$ cat src/rtl/pm_bus_arb.sv
// -----------------------------------------------------------------------------
// pm_bus_arb -- program-memory bus arbiter
//
// Shares one program-memory port between the sequencer instruction fetch and
// DAG data accesses. Grants are combinational from the current requests and
// the registered state. Data accesses win over fetches. A one-cycle return
// tracker steers the read data to the sequencer (ps_op) or to the DAG (dg_rdt).
//
// Optional feature: define PM_ARB_FAIR_EN to enable fetch fairness. After
// three consecutive data grants that blocked a pending fetch, the fetch gets
// the bus for one cycle. Without the macro, data has strict priority.
//
// Ports
//   clk, rst                  clock, asynchronous active-low reset
//   fch_req, fch_add          instruction-fetch request and address
//   dt_req, dt_wrb, dt_add,   data-access request, direction (1 = write),
//   dt_wdt                    address and write value
//   pm_rd_dt                  memory read data, one cycle after a read select
//   pm_cslt, pm_wrb, pm_add,  memory chip select, write strobe, address,
//   pm_wdt                    write data
//   fch_gnt, dt_gnt           grant indications for this cycle
//   ps_stall                  fetch requested but not granted
//   ps_op, ps_op_vld          fetched instruction and its update strobe
//   dg_rdt, dg_rdt_vld        data read return and its update strobe
// -----------------------------------------------------------------------------
module pm_bus_arb (
  input  logic        clk,
  input  logic        rst,
  input  logic        fch_req,
  input  logic [15:0] fch_add,
  input  logic        dt_req,
  input  logic        dt_wrb,
  input  logic [15:0] dt_add,
  input  logic [31:0] dt_wdt,
  input  logic [31:0] pm_rd_dt,
  output logic        pm_cslt,
  output logic        pm_wrb,
  output logic [15:0] pm_add,
  output logic [31:0] pm_wdt,
  output logic        fch_gnt,
  output logic        dt_gnt,
  output logic        ps_stall,
  output logic [31:0] ps_op,
  output logic        ps_op_vld,
  output logic [31:0] dg_rdt,
  output logic        dg_rdt_vld
);

  // Type of the grant issued in the previous cycle; decides where the
  // memory read data goes at the next edge.
  typedef enum logic [1:0] {
    TAG_NONE = 2'd0,
    TAG_FCH  = 2'd1,
    TAG_DRD  = 2'd2
  } tag_t;

  tag_t        tag_q, tag_d;
  logic [31:0] ps_op_q, ps_op_d;
  logic        ps_op_vld_q, ps_op_vld_d;
  logic [31:0] dg_rdt_q, dg_rdt_d;
  logic        dg_rdt_vld_q, dg_rdt_vld_d;
  logic        fch_gnt_c, dt_gnt_c;
  logic        fair_fch;

`ifdef PM_ARB_FAIR_EN
  logic [1:0] dt_run_q, dt_run_d;

  // Three data grants in a row have starved a waiting fetch.
  assign fair_fch = (dt_run_q == 2'd3);

  always_comb begin
    dt_run_d = 2'd0;
    if (dt_gnt_c && fch_req) begin
      dt_run_d = (dt_run_q == 2'd3) ? 2'd3 : dt_run_q + 2'd1;
    end
  end

  always_ff @(posedge clk or negedge rst) begin
    if (!rst) begin
      dt_run_q <= 2'd0;
    end else begin
      dt_run_q <= dt_run_d;
    end
  end
`else
  assign fair_fch = 1'b0;
`endif

  // Grant selection. Everything is held off while reset is asserted so the
  // outputs are zero immediately.
  always_comb begin
    fch_gnt_c = 1'b0;
    dt_gnt_c  = 1'b0;
    if (rst) begin
      if (dt_req && !(fch_req && fair_fch)) begin
        dt_gnt_c = 1'b1;
      end else if (fch_req) begin
        fch_gnt_c = 1'b1;
      end
    end
  end

  // Memory port drive; all fields return to zero when idle.
  always_comb begin
    pm_cslt = 1'b0;
    pm_wrb  = 1'b0;
    pm_add  = 16'h0000;
    pm_wdt  = 32'h0000_0000;
    if (dt_gnt_c) begin
      pm_cslt = 1'b1;
      pm_wrb  = dt_wrb;
      pm_add  = dt_add;
      pm_wdt  = dt_wdt;
    end else if (fch_gnt_c) begin
      pm_cslt = 1'b1;
      pm_add  = fch_add;
    end
  end

  assign fch_gnt  = fch_gnt_c;
  assign dt_gnt   = dt_gnt_c;
  assign ps_stall = rst & fch_req & ~fch_gnt_c;

  // Return tracker: writes return nothing, so they record NONE.
  always_comb begin
    tag_d = TAG_NONE;
    if (fch_gnt_c) begin
      tag_d = TAG_FCH;
    end else if (dt_gnt_c && !dt_wrb) begin
      tag_d = TAG_DRD;
    end

    ps_op_d      = ps_op_q;
    ps_op_vld_d  = 1'b0;
    dg_rdt_d     = dg_rdt_q;
    dg_rdt_vld_d = 1'b0;
    if (tag_q == TAG_FCH) begin
      ps_op_d     = pm_rd_dt;
      ps_op_vld_d = 1'b1;
    end else if (tag_q == TAG_DRD) begin
      dg_rdt_d     = pm_rd_dt;
      dg_rdt_vld_d = 1'b1;
    end
  end

  always_ff @(posedge clk or negedge rst) begin
    if (!rst) begin
      tag_q        <= TAG_NONE;
      ps_op_q      <= 32'h0000_0000;
      ps_op_vld_q  <= 1'b0;
      dg_rdt_q     <= 32'h0000_0000;
      dg_rdt_vld_q <= 1'b0;
    end else begin
      tag_q        <= tag_d;
      ps_op_q      <= ps_op_d;
      ps_op_vld_q  <= ps_op_vld_d;
      dg_rdt_q     <= dg_rdt_d;
      dg_rdt_vld_q <= dg_rdt_vld_d;
    end
  end

  assign ps_op      = ps_op_q;
  assign ps_op_vld  = ps_op_vld_q;
  assign dg_rdt     = dg_rdt_q;
  assign dg_rdt_vld = dg_rdt_vld_q;

endmodule

$ cat config.mk
export PLATFORM = ihp-sg13g2
export DESIGN_NAME = pm_bus_arb
export DESIGN_NICKNAME = d
export VERILOG_FILES = /design/src/rtl/pm_bus_arb.sv
export SDC_FILE = /design/constraint.sdc
export NUM_CORES = 1
export LEC_CHECK = 0
export BUFFER_PORTS_ARGS = -buffer_cell sg13g2_buf_2
export CORE_ASPECT_RATIO = 0.8
export CORE_UTILIZATION = 35
export CTS_BUF_LIST = sg13g2_buf_4 sg13g2_buf_8 sg13g2_buf_16
export DETAILED_ROUTE_END_ITERATION = 16
export PLACE_DENSITY_LB_ADDON = 0.08
export SYNTH_ARGS = -nofsm -noshare
export SYNTH_HDL_FRONTEND = slang
export SYNTH_SLANG_ARGS = --single-unit
$ cat constraint.sdc
create_clock -name clk -period 0.9 [get_ports clk]
set_clock_uncertainty 0.1 [all_clocks]
set_input_delay 0.09 -clock clk [delete_from_list [all_inputs] [get_ports clk]]
set_output_delay 0.09 -clock clk [all_outputs]
set_load 0.005 [all_outputs]
==> metrics.md, run 1 <==
| Metric | Value |
|---|---|
| Min-delay worst type | in2async |
| Clock Latency Late Sink | 0.28 ns |
| CP arrival | 0.94 ns |
| Lkg Pwr | 541 nW |
| Net Sw Frac | 0.177 |
| Status | complete, but fails checks |
| Cell area after layout | 9510 um^2 |
| Core ar. | 16500 um^2 |
| CP startpoint kind | register |
| CP delay by family, top | buffers and inverters |
| Iter 0 DRT Violations | 64 |
| H-tree depth | 4 |
| Post-Route WL | 16000 um |
| Buffers on Ports | 219 |
| DR WL/cell | 28.7 um |
| Non-filler cells, final | 557 |
| Via count | 2794 |
| Buf/Inv on CP | 2 |
| DR vias/cell | 5.02 |
| Cts bufs inserted | 17 |
| Rows | 30 |
| Height of the die | 152 um |
| Area grow syn2layout | 60.0% |
| Unrepaired setup endpoints after global routing | true |
| # IOs | 220 |
| Post-Syn Area | 5950 um^2 |
| Comb pwr share | 0.144 |
| Gr usage total | 0.0774 |
| Final Util | 0.577 |
| Commonest non-fill, non-tap cell in the layout | buf_2 |
| Placed cells | 492 |
| Max-fanout violation count | 1 |
| CP Capture Type | register |
| Sequential area share after synthesis | 0.560 |
| Slew Viols, Final | 0 |
| First-pass detailed-route iteration total | 4 |
| Layout fillers | 836 |
| Failing checks | max-fanout violations |
| Power Internal | 8.46 mW |
| Share of layout cells above drive strength 1 | 0.501 |
| Avg Synthesized Cell Area | 24.5 um^2 |
| Power Density | 1080 nW/um^2 |
| Final ANT Viol Nets | 0 |
| Critical path class | reg2reg |
| Worst-path clk slew | 0.03 ns |
| Clock tree sinks | 68 |
| Die X | 181 um |
| Clock power frac | 0.370 |
| Most frequent cells in the layout | 230 x buf_2, 68 x dfrbpq_1, 64 x mux2_1, 35 x dlygate4sd3_1, 34 x and2_1 |
| Area of the multi-input gates | 1980 um^2 |
| Peak Freq | 1.14 GHz |
| Synth Register Bits | 68 |
| Final HPWL DP | 12600 um |
| Power Total | 10.3 mW |
| Clock root buffer | buf_8 |
| Drt drc | 0 |
| CP Depth | 4 |
| Endpoints failing hold | 0 |
| First-pass GRT wire length | 23800 um |
| Dpl ws | -0.0192 ns |
| Worst path max stage delay | 0.18 ns |
| Synth Instances | 243 |
| Vias in the first global route | 3216 |
| TAP cells | 0 |
| Initial antenna violation count | 0 |
| Synth warn | 1 |
| Sequential Power Share | 0.486 |
| Setup WS post-layout | 0.0243 ns |
| Final net count | 648 |
| Syn nets | 344 |
| Diodes inserted | 0 |
| Final worst-path cycle share | 0.973 |
| Crit path required time | 0.97 ns |
| Seq. cell area | 3330 um^2 |
| Final setup violation count | 0 |
| Period minus WS final | 0.876 ns |
| R2R Setup Slk | 0.02 ns |
| Initial Util | 0.361 |
| Reg2Reg Depth | 4 |
| Relative slew slack | 0.935 |
| P_sw | 1.82 mW |
| Largest fanout on the critical path | 8 |
| GR Overflow Total | 0 |
| Largest net degree at the start of global routing | 17 |
| Worst vdd ir | 22100 uV |
| Gpl congestion | 0.643 |
| Slowest CP cell | dfrbpq_1 |
| Distinct cells, synth | 21 |
| DIE AREA | 27400 um^2 |
| Crit path cell chain | nor2b_2 -> buf_8 -> buf_16 -> mux2_1 |
| CTS tree | done |
| Max-cap violations | 0 |
| Clk buf depth | 2 |
| Post-Place Cell Area | 8020 um^2 |
| Worst-Margin Slew | 0.163 ns |
## cell type report
class,count,share of cell area
Timing Repair Buffer,304,0.354
Sequential cell,68,0.350
Multi-Input combinational cell,153,0.208
Clock buffer,17,0.0788
Clock inverter,12,0.00687
Inverter,3,0.00172
## worst reg2reg max path: cells and delay by family (launching register included)
family	cells	stage delay, ns
buffers and inverters	2	0.19
DFF	1	0.18
muxes	1	0.16
and+or+nand+nor	1	0.13
## logic make-up after synthesis
| kind of cell | synth area share |
|---|---|
| and+or+nand+nor | 0.112 |
| DFF | 0.560 |
| muxes | 0.195 |
| buffers and inverters | 0.106 |
| AOI/OAI and AO/OA | 0.0259 |
## cells in the mapped netlist
| master | count | share of area |
|---|---|---|
| nor2_1 | 1 | 0.0012 |
| nor2b_1 | 1 | 0.0015 |
| dfrbpq_1 | 68 | 0.56 |
| nand2_2 | 1 | 0.0018 |
| nor2b_2 | 1 | 0.0021 |
| nand3_1 | 15 | 0.023 |
| buf_2 | 2 | 0.0031 |
| nand3b_1 | 1 | 0.0021 |
| and2_2 | 1 | 0.0018 |
| mux2_1 | 64 | 0.20 |
| buf_4 | 1 | 0.0024 |
| o21ai_1 | 16 | 0.024 |
| nand2_1 | 1 | 0.0012 |
| buf_8 | 3 | 0.012 |
| nand2b_2 | 1 | 0.0024 |
| and2_1 | 34 | 0.052 |
| inv_1 | 3 | 0.0027 |
| nand2b_1 | 15 | 0.023 |
| a21oi_1 | 1 | 0.0015 |
| buf_1 | 2 | 0.0024 |
| buf_16 | 11 | 0.084 |
## path summary, 6_finish.rpt
check / startpoint / to
worst min-delay path: rst / ps_op[23]
worst max register to register: tag_q[1] / dg_rdt[11]
worst min register to register: dg_rdt[19] / dg_rdt[19]
worst max-delay path: tag_q[1] / dg_rdt[11]
max in group asynchronous: rst / dg_rdt[11]
min in group clk: dt_req / tag_q[1]
## state kept, by name (all words and copies together), names as in the netlist
signal,count
dg_rdt,32
ps_op,32
ps_op_vld,1
tag_q,2
dg_rdt_vld,1
## routing by layer
| layer | global-route usage | vias to the layer above | wire [um] |
|---|---|---|---|
| Metal5 | 0 | - | 0 |
| Metal4 | 0 | 0 | 49 |
| Metal3 | 0.138 | 13 | 7910 |
| Metal2 | 0.176 | 1274 | 8020 |
| Metal1 | - | 1507 | - |
## per-stage QoR
step,hold slack [ns],setup TNS [ns]
after CTS,0.0526,0
after global routing,0.0166,-0.245
after floorplan,0.0428,0
after global placement,0.125,0
final,0.00396,0
after detailed placement,0.121,-0.0668
## power by group through the flow
stage          clock, mW  combinational [mW]  sequential (mW)
2_1_floorplan          0               0.546             4.99
3_3_place_gp           0                1.37             5.02
3_5_place_dp           0                1.38             5.02
4_1_cts             3.87                1.48             5.00
5_1_grt             3.99                1.60             5.05
6_report            3.81                1.47             4.99
## what timing repair did
item | 4_1_cts | 5_1_grt
setup buffers | 1 | 0
pin swaps | 1 | 2
setup endpoints to repair | 12 | 70
hold endpoints to repair | 67 | 0
hold buffers | 35 | 0
resized for setup | 2 | 12
Note: power is estimated with default switching activity, not from simulation.
==> run 2, diff against run 1 <==
--- a/config.mk
+++ b/config.mk
@@ -5,6 +5,7 @@
 export SDC_FILE = /design/constraint.sdc
 export NUM_CORES = 1
 export LEC_CHECK = 0
+export ABC_AREA = 1
 export BUFFER_PORTS_ARGS = -buffer_cell sg13g2_buf_2
 export CORE_ASPECT_RATIO = 0.8
 export CORE_UTILIZATION = 35
==> metrics.md, run 2 <==
| Metric | Value |
|---|---|
| Slowest CP cell | buf_4 |
| Area grow syn2layout | 68.4% |
| Max-fanout violation count | 1 (unchanged) |
| Buffers on Ports | 219 (unchanged) |
| Largest fanout on the critical path | 8 (unchanged) |
| Share of layout cells above drive strength 1 | 0.451 (-0.0504) |
| Clock Latency Late Sink | 0.28 ns (about the same) |
| DR WL/cell | 24.8 um (-14%) |
| Synth top area cells | dfrbpq_1 59%, nand2_1 12%, o21ai_1 10%, nor2b_1 5.3%, nand2_2 3.9% |
| Gr usage total | 0.0845 (+0.00707) |
| Sequential area share after synthesis | 0.591 (+0.0303) |
| Avg Synthesized Cell Area | 16.4 um^2 (-33%) |
| Vias in the first global route | 3531 (+9.8%) |
| Largest net degree at the start of global routing | 17 (unchanged) |
| First-pass detailed-route iteration total | 4 (unchanged) |
| Distinct cells, synth | 14 (-33%) |
| Relative slew slack | 0.914 (-0.0208) |
| Cts bufs inserted | 17 (unchanged) |
| Unrepaired setup endpoints after global routing | true |
| Clk buf depth | 2 (unchanged) |
| Max-cap violations | 0 (unchanged) |
| Initial antenna violation count | 0 (unchanged) |
| Final ANT Viol Nets | 0 (unchanged) |
| Endpoints failing hold | 0 (unchanged) |
| Comb pwr share | 0.133 (-0.011) |
| Net Sw Frac | 0.184 (+0.00717) |
| Worst-path clk slew | 0.03 ns (about the same) |
| P_sw | 1.85 mW (+2.0%) |
| Crit path cell chain | buf_4 -> nand2_2 -> buf_4 -> buf_8 -> buf_4 -> nor2b_1 -> buf_2 |
| Clock root buffer | buf_8 |
| Routed wl Metal3 | 8000 um (+1.2%) |
| Worst hold slack | 0.0913 ns (+0.0873 ns) |
| Share of the synthesized area in the top cell type | 0.591 (+0.0303) |
| CP dominant cell by count | buf_4 |
| Main flop type after synthesis | dfrbpq_1 |
| WL Metal2 | 8160 um (+1.8%) |
| Final worst-path cycle share | 0.943 (-0.0303) |
| Sequential Power Share | 0.489 (+0.003) |
| Die X | 177 um (-2.1%) |
| Failing checks | max-fanout violations |
| DR vias/cell | 4.78 (-4.6%) |
| Crit path required time | 0.71 ns (-0.26 ns) |
| Min-delay worst type | in2async |
| Initial Util | 0.363 (+0.00291) |
| Post-Syn Area | 5640 um^2 (-5.1%) |
| Power Density | 1060 nW/um^2 (-1.9%) |
| Peak Freq | 1.18 GHz (+3.2%) |
| Lkg Pwr | 468 nW (-14%) |
| Status | complete, but fails checks |
| Power Internal | 8.22 mW (-2.8%) |
| Most frequent cells after synthesis | 97 x nand2_1, 68 x dfrbpq_1, 64 x o21ai_1, 36 x inv_1, 33 x nor2b_1 |
| Clock tree sinks | 68 (unchanged) |
| Rows | 29 (-3.3%) |
| Metal4 wire length | 120 um (+140%) |
| CP startpoint kind | input port |
| H-tree depth | 4 (unchanged) |
| Dominant cell type by area after synthesis | dfrbpq_1 |
| CP delay by family, top | buffers and inverters |
| Final HPWL DP | 13300 um (+5.4%) |
| Clock power frac | 0.378 (+0.008) |
| Final Util | 0.612 (+0.0353) |
| Via count | 3143 (+12%) |
| Syn nets | 444 (+29%) |
| Worst-Margin Slew | 0.215 ns (+0.0521 ns) |
| Period minus WS final | 0.848 ns (-0.0272 ns) |
| Slew Viols, Final | 0 (unchanged) |
| Final setup violation count | 0 (unchanged) |
| Synth warn | 1 (unchanged) |
| Drt drc | 0 (unchanged) |
| Worst path max stage delay | 0.10 ns (-0.08 ns) |
| Commonest non-fill, non-tap cell in the layout | buf_2 |
| Final net count | 748 (+15%) |
| Core ar. | 15500 um^2 (-5.9%) |
| Diodes inserted | 0 (unchanged) |
| Post-Route WL | 16300 um (+2.0%) |
| Synth Instances | 343 (+41%) |
| Height of the die | 149 um (-2.0%) |
| CTS tree | done |
| Critical path class | in2out |
| Buf/Inv on CP | 5 (+3) |
| Synth Register Bits | 68 (unchanged) |
| First-pass GRT wire length | 24600 um (+3.4%) |
| Most frequent cells in the layout | 229 x buf_2, 95 x nand2_1, 68 x dfrbpq_1, 64 x o21ai_1, 48 x inv_1 |
| CP Capture Type | output port |
| Worst vdd ir | 53500 uV (+140%) |
| TAP cells | 0 (unchanged) |
| # IOs | 220 (unchanged) |
| CP arrival | 0.66 ns (-0.28 ns) |
| GR Overflow Total | 0 (unchanged) |
| Iter 0 DRT Violations | 98 (+53%) |
| Count leader, synth | nand2_1 |
| DIE AREA | 26300 um^2 (-4.1%) |
| Gpl congestion | 0.623 (-3.1%) |
## run 2: metal layers
metal | GRT usage | part of all wire | up-vias
Metal1 | - | - | 1734
Metal2 | 0.190 | 0.50 | 1391
Metal3 | 0.151 | 0.49 | 18
Metal4 | 0.000695 | 0.0074 | 0
Metal5 | 0 | 0 | -
## run 2: logic make-up (layout without fill, tap and decap cells)
logic type	after synthesis	after routing	share of synthesized area
flip-flops	68	68	0.591
buffers and inverters	58	372	0.0852
AND/OR/NAND/NOR	153	153	0.221
AO/OA/AOI/OAI	64	64	0.103
## run 2: final timing paths
check                      startpoint          to  slack, ns  depth (start not counted)
max                               rst  pm_wdt[15]       0.05                          7
min                               rst   ps_op[23]       0.09                          3
max reg2reg                  tag_q[1]    ps_op[6]       0.07                          6
min reg2reg                dg_rdt[24]  dg_rdt[24]       0.19                          2
max in group asynchronous         rst   ps_op[14]       0.29                          3
min in group clk               dt_req    tag_q[1]       0.11                          5
## run 2: layout make-up
type	count	area, um^2
multi-input cells	217	1840
clock inverters	12	65.3
repair buffers	305	3300
fillers	812	6020
clock buffers	17	749
flip-flops and latches	68	3330
inverters	38	214
## run 2: repair_timing
action | 4_1_cts | 5_1_grt
setup buffers | 0 | 0
hold buffers | 34 | 1
hold endpoints to repair | 66 | 1
resized for setup | 2 | 7
setup endpoints to repair | 5 | 37
## run 2: worst min-delay path, cell delays in order
cell and delay (ns):
buf_4 0.09, buf_4 0.11, buf_8 0.08
## run 2: power groups by stage
stage	combinational [mW]	clock (mW)	sequential, mW
2_1_floorplan	0.397	0	4.93
3_3_place_gp	1.25	0	4.96
3_5_place_dp	1.26	0	4.96
4_1_cts	1.36	3.88	4.93
5_1_grt	1.48	4.01	4.98
6_report	1.34	3.80	4.93
## run 2: stage by stage
stage / setup TNS (ns) / cells / cell area (um^2) / worst slack (ns) / total power [mW]
global route: -0.0293 / 657 / 9500 / -0.0118 / 10.5
detailed placement: -0.0236 / 594 / 8090 / -0.0101 / 6.23
finish: 0 / 657 / 9500 / 0.0515 / 10.1
CTS: 0 / 657 / 9460 / 0.00687 / 10.2
global placement: 0 / 594 / 8090 / 0.00496 / 6.21
floorplan: 0 / 343 / 5640 / 0.131 / 5.33
==> run 3, diff against run 2 <==
==> constraint.sdc (replaced) <==
create_clock -name clk -period 1 [get_ports clk]
set_clock_uncertainty 0.1 [all_clocks]
set_input_delay 0.1 -clock clk [delete_from_list [all_inputs] [get_ports clk]]
set_output_delay 0.1 -clock clk [all_outputs]
set_load 0.005 [all_outputs]
==> metrics.md, run 3 (same netlist as run 2, synthesis figures left out) <==
| Metric | Value |
|---|---|
| Lkg Pwr | 473 nW (+1.0%) |
| Reg2Reg Depth | 5 (-1) |
| Most frequent cells in the layout | 228 x buf_2, 97 x nand2_1, 68 x dfrbpq_1, 64 x o21ai_1, 48 x inv_1 |
| Non-filler cells, final | 656 (-0.15%) |
| Gr usage total | 0.0837 (-0.000757) |
| Largest fanout on the critical path | 2 (-6) |
| Worst path max stage delay | 0.35 ns (+0.25 ns) |
| Status | complete, but fails checks |
| Max-fanout violation count | 1 (unchanged) |
| Commonest non-fill, non-tap cell in the layout | buf_2 |
| Initial Util | 0.363 (unchanged) |
| Power Density | 968 nW/um^2 (-8.7%) |
| R2r endpoint | dg_rdt[19] |
| Hold endpoint | tag_q[1] |
| Height of the die | 149 um (unchanged) |
| # IOs | 220 (unchanged) |
| Area grow syn2layout | 65.0% |
| Worst vdd ir | 19500 uV (-64%) |
| Die X | 177 um (unchanged) |
| CP dominant cell by count | buf_2 |
| R2R Setup Slk | 0.08 ns (about the same) |
| Final ANT Viol Nets | 0 (unchanged) |
| CP arrival | 0.72 ns (+0.06 ns) |
| Worst-path clk slew | 0.03 ns (about the same) |
| CP Capture Type | output port |
| Endpoints failing hold | 0 (unchanged) |
| Slowest CP cell | dlygate4sd3_1 |
| Clock Latency Late Sink | 0.28 ns (about the same) |
| Via count | 3173 (+0.95%) |
| Critical Path Start | dt_wrb |
| Clock root buffer | buf_8 |
| Final HPWL DP | 13100 um (-1.3%) |
| Core ar. | 15500 um^2 (unchanged) |
| Min-delay worst type | in2reg |
| Post-Place Cell Area | 7920 um^2 (-2.1%) |
| Gpl congestion | 0.658 (+5.6%) |
| H-tree depth | 4 (unchanged) |
| Drt drc | 0 (unchanged) |
| Fin Setup TNS | 0 ns (unchanged) |
| Relative slew slack | 0.908 (-0.00653) |
| First-pass GRT wire length | 24400 um (-0.82%) |
| CTS tree | done |
| Slew Viols, Final | 0 (unchanged) |
| Diodes inserted | 0 (unchanged) |
| Final net count | 747 (-0.13%) |
| Final setup violation count | 0 (unchanged) |
| Period minus WS final | 0.921 ns |
| TAP cells | 0 (unchanged) |
| Largest net degree at the start of global routing | 17 (unchanged) |
| DR WL/cell | 24.9 um (+0.34%) |
| First-pass detailed-route iteration total | 4 (unchanged) |
| Share of layout cells above drive strength 1 | 0.430 (-0.0207) |
| Cts bufs inserted | 17 (unchanged) |
| R2r startpoint | tag_q[0] |
| Peak Freq | 1.09 GHz |
| Worst hold path stage count | 4 |
| Final worst-path cycle share | 0.921 |
| Cell area after layout | 9310 um^2 (-2.0%) |
| CP startpoint kind | input port |
| Worst-Margin Slew | 0.232 ns (+0.0164 ns) |
| Placed cells | 590 (-0.67%) |
| Vias in the first global route | 3531 (unchanged) |
| Crit path cell chain | dlygate4sd3_1 -> buf_2 -> nor2b_1 -> buf_2 |
| Hold_sp | dt_req |
| Failing checks | max-fanout violations |
| DIE AREA | 26300 um^2 (unchanged) |
| Critical path class | in2out |
| Buffers on Ports | 219 (unchanged) |
| Clk buf depth | 2 (unchanged) |
| Max-cap violations | 0 (unchanged) |
| Iter 0 DRT Violations | 117 (+19%) |
| DR vias/cell | 4.84 (+1.1%) |
| Initial antenna violation count | 0 (unchanged) |
| Crit path required time | 0.80 ns (+0.09 ns) |
| Post-Route WL | 16300 um (+0.19%) |
| Rows | 29 (unchanged) |
| GR Overflow Total | 0 (unchanged) |
| Unrepaired setup endpoints after global routing | false |
| Clock tree sinks | 68 (unchanged) |
## run 3: cell count changes in the layout (fill, tap and decap cells not counted), moves of 2 or more
| cell | before | now |
|---|---|---|
| buf_1 | 17 | 28 |
| buf_4 | 9 | 4 |
| buf_8 | 14 | 11 |
| buf_16 | 18 | 16 |
| nand2_1 | 95 | 97 |
| nand2_2 | 22 | 20 |
## run 3: timing repair
item	in CTS	in global routing
hold buffers	34	0
endpoints found under the setup margin	0	6
setup buffers	0	3
hold endpoints to repair	66	0
gates resized for setup	0	1
## run 3: worst max-delay path by stage
stage / endpoint / slack [ns] / depth (start not counted)
6_report: pm_wrb / 0.08 / 4
4_1_cts: pm_add[11] / 0.04 / 7
3_3_place_gp: pm_add[7] / 0.07 / 7
3_5_place_dp: pm_add[11] / 0.04 / 7
2_1_floorplan: dg_rdt[10] / 0.23 / 6
5_1_grt: pm_wdt[18] / 0.02 / 7
## run 3: layer usage
metal,share of wire,GRT usage,wire length [um],up-vias
Metal3,0.47,0.144,7690,14
Metal4,0.0040,0,66,0
Metal2,0.52,0.196,8560,1421
Metal5,0,0,0,-
Metal1,-,-,-,1738
## run 3: area by class of cell
class,count,area [um^2]
multi-input cells,217,1830
repair buffers,304,3120
fillers,831,6210
flip-flops and latches,68,3330
inverters,38,214
clock inverters,12,65.3
clock buffers,17,749
## run 3: metrics by stage
| step | hold WS (ns) | util | total power, mW | worst slack (ns) |
|---|---|---|---|---|
| 2_1_floorplan | 0.0559 | - | 4.80 | 0.231 |
| 3_3_place_gp | 0.135 | 0.510 | 5.55 | 0.0679 |
| 3_5_place_dp | 0.137 | 0.510 | 5.57 | 0.0419 |
| 4_1_cts | 0.0162 | 0.598 | 9.11 | 0.0398 |
| 5_1_grt | 0.0315 | 0.600 | 9.36 | 0.0164 |
| 6_report | 0.0134 | 0.600 | 9.01 | 0.0793 |
## run 3: power breakdown
group          switching [mW]  total (mW)  internal (mW)
sequential              0.159        4.43           4.27
clock                   0.975        3.40           2.42
combinational           0.513        1.18          0.670
## run 3: critical path: cells and delay by family
family	cells	cell delay (ns)
simple gates	1	0.09
buf+inv	3	0.53
